$ cat config.mk
export PLATFORM = asap7
export DESIGN_NAME = delay_meas_core
export DESIGN_NICKNAME = d
export VERILOG_FILES = /design/src/rtl/delay_meas_pkg.sv /design/src/rtl/delay_meas_sync.sv /design/src/rtl/delay_meas_core.sv
export SDC_FILE = /design/constraint.sdc
export NUM_CORES = 1
export LEC_CHECK = 0
export ABC_AREA = 1
export BUFFER_PORTS_ARGS = -buffer_cell BUFx2_ASAP7_75t_R
export CAP_MARGIN = 10
export CORE_ASPECT_RATIO = 1.25
export CORE_UTILIZATION = 45
export CORNER = WC
export CTS_CLUSTER_DIAMETER = 10
export CTS_CLUSTER_SIZE = 8
export DETAILED_ROUTE_END_ITERATION = 6
export GPL_TIMING_DRIVEN = 0
export PLACE_DENSITY = 0.69
export SYNTH_ARGS = -nofsm -noshare
export SYNTH_HDL_FRONTEND = slang
export SYNTH_SLANG_ARGS = --single-unit
$ cat constraint.sdc
# times in ps, capacitances in fF
create_clock -name clk -period 470 [get_ports clk]
set_input_delay 47 -clock clk [delete_from_list [all_inputs] [get_ports clk]]
set_output_delay 47 -clock clk [all_outputs]
set_load 5 [all_outputs]
$ cat src/rtl/delay_meas_pkg.sv
// Shared types and defaults for the loop-delay measurement core.
package delay_meas_pkg;

    typedef enum logic [1:0] {
        IDLE = 2'd0,
        ARM  = 2'd1,
        WAIT = 2'd2,
        DONE = 2'd3
    } state_t;

    localparam int          CNT_W_DEF     = 16;
    localparam logic [15:0] MAX_COUNT_DEF = 16'd50000;
    localparam int          AVG_SHIFT     = 3;

endpackage

$ cat src/rtl/delay_meas_sync.sv
// Echo synchronizer: SYNC_STAGES-deep flop chain, async active-low reset.
module delay_meas_sync #(
    parameter int SYNC_STAGES = 2
) (
    input  logic clk,
    input  logic rst_n,
    input  logic echo_in,
    output logic echo_s
);

    logic [SYNC_STAGES-1:0] sync_pipe;

    always_ff @(posedge clk or negedge rst_n) begin
        if (!rst_n) sync_pipe <= '0;
        else        sync_pipe <= {sync_pipe[SYNC_STAGES-2:0], echo_in};
    end

    assign echo_s = sync_pipe[SYNC_STAGES-1];

endmodule

$ cat src/rtl/delay_meas_core.sv
// Launch/echo round-trip cycle counter with timeout.
// Optional DELAY_MEAS_AVG_EN: report the mean of 8 good samples instead of each one.
module delay_meas_core
    import delay_meas_pkg::*;
#(
    parameter int               CNT_W       = CNT_W_DEF,
    parameter logic [CNT_W-1:0] MAX_COUNT   = CNT_W'(MAX_COUNT_DEF),
    parameter int               SYNC_STAGES = 2
) (
    input  logic             clk,
    input  logic             rst_n,
    input  logic             ena,
    input  logic             start,
    input  logic             echo_in,
    output logic             launch_out,
    output logic             busy,
    output logic             done,
    output logic             timeout,
    output logic [CNT_W-1:0] result
);

    localparam logic [CNT_W-1:0] LAST = MAX_COUNT - CNT_W'(1);

    state_t           state;
    logic [CNT_W-1:0] cnt;
    logic [CNT_W-1:0] arm_cnt;
    logic             echo_s;

    delay_meas_sync #(.SYNC_STAGES(SYNC_STAGES)) u_sync (
        .clk    (clk),
        .rst_n  (rst_n),
        .echo_in(echo_in),
        .echo_s (echo_s)
    );

`ifdef DELAY_MEAS_AVG_EN
    logic [CNT_W+2:0]     acc;
    logic [CNT_W+2:0]     acc_nxt;
    logic [AVG_SHIFT-1:0] samp;

    always_comb acc_nxt = acc + {3'b000, cnt};
`endif

    always_ff @(posedge clk or negedge rst_n) begin
        if (!rst_n) begin
            state      <= IDLE;
            cnt        <= '0;
            arm_cnt    <= '0;
            launch_out <= 1'b0;
            busy       <= 1'b0;
            done       <= 1'b0;
            timeout    <= 1'b0;
            result     <= '0;
`ifdef DELAY_MEAS_AVG_EN
            acc        <= '0;
            samp       <= '0;
`endif
        end else begin
            done <= 1'b0;
            if (!ena) begin
                // abort without touching result/timeout
                state      <= IDLE;
                launch_out <= 1'b0;
                busy       <= 1'b0;
            end else begin
                case (state)
                    IDLE: if (start) begin
                        state   <= ARM;
                        busy    <= 1'b1;
                        arm_cnt <= '0;
                    end
                    ARM: begin
                        if (!echo_s) begin
                            state      <= WAIT;
                            launch_out <= 1'b1;
                            cnt        <= '0;
                        end else if (arm_cnt == LAST) begin
                            state   <= DONE;
                            busy    <= 1'b0;
                            done    <= 1'b1;
                            timeout <= 1'b1;
`ifdef DELAY_MEAS_AVG_EN
                            acc     <= '0;
                            samp    <= '0;
`endif
                        end else begin
                            arm_cnt <= arm_cnt + CNT_W'(1);
                        end
                    end
                    WAIT: begin
                        if (echo_s) begin
                            state      <= DONE;
                            busy       <= 1'b0;
                            launch_out <= 1'b0;
`ifdef DELAY_MEAS_AVG_EN
                            if (samp == '1) begin
                                result  <= acc_nxt[AVG_SHIFT +: CNT_W];
                                timeout <= 1'b0;
                                done    <= 1'b1;
                                acc     <= '0;
                                samp    <= '0;
                            end else begin
                                acc     <= acc_nxt;
                                samp    <= samp + 1'b1;
                            end
`else
                            result     <= cnt;
                            timeout    <= 1'b0;
                            done       <= 1'b1;
`endif
                        end else if (cnt == LAST) begin
                            state      <= DONE;
                            busy       <= 1'b0;
                            launch_out <= 1'b0;
                            result     <= MAX_COUNT;
                            timeout    <= 1'b1;
                            done       <= 1'b1;
`ifdef DELAY_MEAS_AVG_EN
                            acc        <= '0;
                            samp       <= '0;
`endif
                        end else begin
                            cnt <= cnt + CNT_W'(1);
                        end
                    end
                    DONE:    state <= IDLE;
                    default: state <= IDLE;
                endcase
            end
        end
    end

endmodule

==> results.cfg, run 1 <==
[pwr]
p_seq_share_pct = 42.1
ir_worst_vdd_v = 0.00199
clkPwrFrac_pct = 17.3
combPwrFrac_pct = 40.6
p_int_uw = 182
p_sw_share_pct = 43.5
leakage_uw = 0.645
power_uw = 324
powerDensity_nw_per_um2 = 5180
power.switching_uw = 141

[synth]
synth_ff_type = DFFASRHQNx1
synthAdderAreaFrac_pct = 0
async_flop_share_pct = 100
synth_xor_area_share_pct = 2.73
ys_ff_latch = 56
syn_inst = 383
syn_avg_cell_area_um2 = 0.138
ys_seq_area_share_pct = 40.2
ys_types = 33
mappedNetlistArea_um2 = 52.8
ys_warn_count = 1
synth_compound_area_share_pct = 22.6
synth_comb_area_leader = simple AND/OR/NAND/NOR gates
yosys.area_share.simple_pct = 26.3

[worst_setup_path]
critPathArrivalTime_ps = 514
critPathSlowestCell = DFFASRHQNx1
crit_fanout = 10
crit_chain = NOR2x2, NAND2x2, INVx3, NAND2x2, OAI21x1, AND2x2, BUFx3, OAI22x1
cp-startpoint = cnt[0]
endpoint_kind = flip-flop
cp-start-kind = flip-flop
cp_common_cell = NAND2x2
r2r-end = result[7]
cp.required_ps = 524
critPathBufInv = 2
rrSetupSlack_ps = 10
cp_num_cells = 8
critPathKind = flip-flop to flip-flop
endpoint = result[7]
cp_slowest_stage_delay_ps = 122
reg2regPathDepth = 8
r2r-start = cnt[0]
cp_top_family = simple AND/OR/NAND/NOR gates

[routing]
m3_wirelength_um = 553
first_pass_iters = 3
via_per_inst = 6.12
vias = 3544
drcViolationCount = 0
postRouteAntennaNets = 0
routed_wl_um = 940
wl_m2_um = 331
drt_iter0_markers = 69
wl_m4_um = 32
wl_per_cell_um = 1.62

[sta]
fin_crit_sh_pct = 97.9
finalHoldViolations = 0
clock_skew_ps = 7.42
maxClockFrequency_mhz = 2170
setup_viol = 0
slew_violations = 0
period_needed_ps = 460
timing.hold.ws_ps = 10.4
tightest_slew_ps = 164
relSlewSlack_pct = 48.7

[clocking]
cts_made_buffers = 5
cts.path.max_buffers = 2
cts_sinks = 56
clk_pin_slew_ps = 50
clk_root_buffer_cell = BUFx4
worstSkewPairLatency_ps = 89
cts_tree = done
h-tree-depth = 2

[cells_and_area]
drive_gt1_share_pct = 23.4
nFillCells = 651
synthToLayoutAreaGrowth_pct = 18.3
layout_commonest_cell = INVx1
final_cell_mix = 59 x INVx1, 56 x DFFASRHQNx1, 56 x TIEHIx1
diodes = 0
final_nets = 495
design_area_um2 = 62.5

[floorplan]
fp.dieH_um = 14.1
dieWidth_um = 11.7
fp.coreArea_um2 = 114
design.portCount = 25
die_area_um2 = 165
row_count = 44
initial_utilization_pct = 46.3

[placed_design]
placed_cell_area_um2 = 60.1
dp_hpwl_um = 719
gp_congestion = 0.531
port_buffers = 23

[global_route]
grt_overflow = 0
grt.total_usage_pct = 7.39
grt_pass1_vias = 3457
grt_max_degree = 30
grt_pass1_wl_um = 1580

[hold_path]
hp-class = input port to flip-flop

[status]
status = finished clean

[job]
cap_violations = 0
power groups by stage:
stage               sequential, uW  clock, uW  combinational, uW
finish                         136       55.9                131
global route                   138       59.9                138
CTS                            137       56.9                128
detailed placement             141          0                124
global placement               140          0                123
floorplan                      137          0               94.8
cells in the mapped netlist, types with 2 or more instances:
cell type,instances,share of area (%)
AOI21x1,18,4.0
NAND3x1,8,2.4
NOR2x1,37,6.1
NOR2x2,9,2.5
OAI22x1,10,2.8
OR3x1,2,0.33
INVx1,59,4.9
BUFx6f,4,1.1
INVx2,6,0.66
XOR2x2,6,1.8
OA21x2,5,0.97
DFFASRHQNx1,56,40
BUFx2,2,0.28
NAND2x1,48,7.9
AOI22x1,6,1.7
NAND2x2,4,1.1
OAI21x1,50,11
NOR3x1,3,0.91
AO21x1,7,1.2
AND3x1,10,1.7
XNOR2x2,3,0.91
INVx3,2,0.28
BUFx3,3,0.50
AND2x2,12,2.0
OR4x1,5,0.97
worst min-delay path by stage:
stage	startpoint	end	slack, ps	cells past startpoint
after floorplan	rst_n	arm_cnt[0]	19	0
after global placement	echo_in	u_sync.sync_pipe[0]	54	1
after detailed placement	echo_in	u_sync.sync_pipe[0]	54	1
after CTS	echo_in	u_sync.sync_pipe[0]	0.3	3
after global routing	ena	state[0]	8	3
final	ena	state[0]	10	3
state kept, by name (all words and copies together) (netlist names):
register,flops
timeout,1
busy,1
launch_out,1
result,16
arm_cnt,16
cnt,16
u_sync.sync_pipe,2
state,2
done,1
worst min-delay path, delay by kind of cell:
kind                   cells  cell delay, ps
buffers and inverters      2              53
and+or+nand+nor            1              27
final cells by class:
class                           count  area [um^2]  area share (%)
Inverter                           68         3.16            5.06
Clock buffer                        5        0.510           0.817
Timing Repair Buffer               45         3.89            6.23
Tap cell                           88         2.57            4.11
Clock inverter                      3        0.277           0.443
Tie cell                           56         2.45            3.92
Multi-Input combinational cell    248         27.3            43.7
Sequential cell                    56         21.2            34.0
Buffer                             10         1.11            1.77
stage by stage:
step | setup slack, ps | utilization, % | setup TNS (ps) | std cells
after CTS | 2.81 | 54.0 | 0 | 569
after floorplan | 36.0 | - | 0 | 438
after detailed placement | -16.4 | 52.7 | -139 | 551
final | 10.0 | 54.7 | 0 | 579
after global routing | -1.68 | 54.7 | -3.93 | 579
after global placement | -11.5 | 52.1 | -98.1 | 549
routing by layer:
metal,GRT usage [%],part of all wire (%),vias up
M6,0,0,0
M5,1.91,2.4,0
M4,1.47,3.4,26
M1,-,-,1381
M2,14.2,35,2044
M3,17.7,59,93
M7,0,0,-
timing repair:
item,4_1_cts,5_1_grt
endpoints found under the setup margin,18,23
hold buffers,5,1
pin swaps,1,0
resized for setup,0,0
endpoints found under the hold margin,29,1
setup buffers,5,9
kinds of logic after synthesis:
kind of cell | Yosys count
flip-flops | 56
XOR/XNOR | 9
AO/OA/AOI/OAI | 99
other | 1
AND/OR/NAND/NOR | 140
buffers and inverters | 78
Power figures use the tool's default switching activity.
==> run 2: changes to the inputs <==
Settings changed: ABC_AREA 1 to unset, PLACE_DENSITY 0.69 to 0.7.
==> results.cfg, run 2 <==
[status]
status = complete, but fails checks
violations = setup timing

[worst_setup_path]
critPathKind = flip-flop to flip-flop
critPathArrivalTime_ps = 537
endpoint_kind = flip-flop
cp.required_ps = 525
cp_slowest_stage_delay_ps = 117
crit_chain = OR4x1, OR5x1, OA211x2, OA21x2, OA211x2, AOI21x1
cp-start-kind = flip-flop
crit_fanout = 4
critPathSlowestCell = DFFASRHQNx1
cp_common_cell = OA211x2

[clocking]
clk_root_buffer_cell = BUFx4
h-tree-depth = 2
cts_sinks = 56
cts_made_buffers = 5
cts.path.max_buffers = 2
worstSkewPairLatency_ps = 86
clk_pin_slew_ps = 45
cts_tree = done

[floorplan]
dieWidth_um = 10.7
fp.dieH_um = 12.9
fp.coreArea_um2 = 93.9
row_count = 40
die_area_um2 = 139
design.portCount = 25
initial_utilization_pct = 45.7

[hold_path]
hp-class = input port to flip-flop

[routing]
postRouteAntennaNets = 0
drcViolationCount = 0
via_per_inst = 6.24
routed_wl_um = 813
drt_iter0_markers = 40
first_pass_iters = 3
vias = 3091
wl_per_cell_um = 1.64

[pwr]
powerDensity_nw_per_um2 = 6790
combPwrFrac_pct = 42.1
power_uw = 366
ir_worst_vdd_v = 0.00240
p_sw_share_pct = 38.4
p_int_uw = 225
clkPwrFrac_pct = 15.5
power.switching_uw = 140
p_seq_share_pct = 42.4
leakage_uw = 0.538

[synth]
ys_warn_count = 1
synth.top_cells.by_count = 56 x DFFASRHQNx1, 42 x INVx1, 21 x OA21x2, 21 x OAI21x1, 18 x AO21x1
post-synth-top-area-cell = DFFASRHQNx1
synth_most_common_cell = DFFASRHQNx1
async_flop_share_pct = 100
ys_ff_latch = 56
synth_area_leaders = DFFASRHQNx1 50%, OAI21x1 5.7%, OA21x2 5.0%
synth_top_area_share_pct = 49.5
ys_seq_area_share_pct = 49.5
synth_ff_type = DFFASRHQNx1
mappedNetlistArea_um2 = 42.9
syn_avg_cell_area_um2 = 0.149
syn_inst = 288
ys_types = 32

[global_route]
grt.total_usage_pct = 7.65
grt_max_degree = 31
grt_pass1_vias = 2989
grt_pass1_wl_um = 1380
grt_overflow = 0

[sta]
tightest_slew_ps = 174
layout_setup_ws_ps = -11.8
fin_tns_setup_ps = -44.5
period_needed_ps = 482
finalHoldViolations = 0
relSlewSlack_pct = 45.5
clock_skew_ps = 6.62
fin_crit_sh_pct = 103
timing.hold.ws_ps = 7.23
slew_violations = 0
maxClockFrequency_mhz = 2080
grt_setup_unrepaired = true
setup_viol = 10

[cells_and_area]
nFillCells = 510
design_area_um2 = 53.9
layout_commonest_cell = BUFx2
regArea_um2 = 21.2
final_cell_mix = 69 x BUFx2, 56 x DFFASRHQNx1, 56 x TIEHIx1
final_nets = 419
multi_input_area_um2 = 18.7
diodes = 0
top_regs = arm_cnt x16, cnt x16, result x16
synthToLayoutAreaGrowth_pct = 25.8
drive_gt1_share_pct = 34.9

[placed_design]
placed_cell_area_um2 = 49.9
dp_hpwl_um = 560
gp_congestion = 0.538
port_buffers = 24

[job]
cap_violations = 0
run 2: stage by stage:
step	instances	worst slack, ps	utilization, %
2_1_floorplan	343	-31.6	-
3_3_place_gp	447	-55.0	52.7
3_5_place_dp	448	-56.8	53.1
4_1_cts	488	-8.83	56.8
5_1_grt	495	-21.2	57.4
6_report	495	-11.8	57.4
run 2: area by class of cell:
type / count / area share, %
buffer: 13 / 2.43
clock buffer: 7 / 1.41
clock inverter: 1 / 0.162
inverter: 42 / 3.41
multi-input combinational: 174 / 34.7
sequential: 56 / 39.4
tap: 80 / 4.33
tie: 56 / 4.54
timing repair buffer: 66 / 9.63
run 2: cell families (layout without fill, tap and decap cells):
logic type      count (synthesis)  after routing  synth area share (%)
flops                          56             56                  49.5
buf+inv                        57            129                  7.07
xor+xnor                        7              7                  2.62
compound gates                 87             87                  23.0
simple gates                   80             80                  17.7
other cells                     1             56                 0.102
run 2: path summary, 6_finish.rpt:
kind                                             to                 from  depth (start not counted)  slack, ps
worst max-delay path                    arm_cnt[12]           arm_cnt[0]                          6        -12
worst min-delay path            u_sync.sync_pipe[0]              echo_in                          3          7
worst max register to register          arm_cnt[12]           arm_cnt[0]                          6        -12
worst min register to register  u_sync.sync_pipe[1]  u_sync.sync_pipe[0]                          1         67
max in group asynchronous                   cnt[11]                rst_n                          4        365
min in group asynchronous               arm_cnt[12]                rst_n                          4         20
run 2: layer usage:
| layer | vias up | routed length [um] | track usage [%] |
|---|---|---|---|
| M5 | 0 | 19 | 1.78 |
| M1 | 1179 | - | - |
| M7 | - | 0 | 0 |
| M3 | 152 | 460 | 17.6 |
| M6 | 0 | 0 | 0 |
| M2 | 1737 | 278 | 15.7 |
| M4 | 23 | 55 | 1.91 |
run 2: power by group through the flow:
stage	Clock [uW]	Sequential, uW	Combinational [uW]
floorplan	0	158	108
global placement	0	162	134
detailed placement	0	162	135
CTS	57.9	155	153
global route	60.8	158	162
finish	56.7	155	154
run 2: what timing repair did:
action | CTS | global route
hold buffers | 5 | 0
gates cloned | 0 | 1
setup endpoints to repair | 32 | 27
setup buffers | 27 | 8
endpoints found under the hold margin | 27 | 0
pin swaps | 14 | 12
resized for setup | 3 | 8
run 2: worst max-delay path, delay by kind of cell (launching register included):
family,cells,cell delay (ps)
AOI/OAI and AO/OA,4,180
and+or+nand+nor,2,153
DFF,1,117
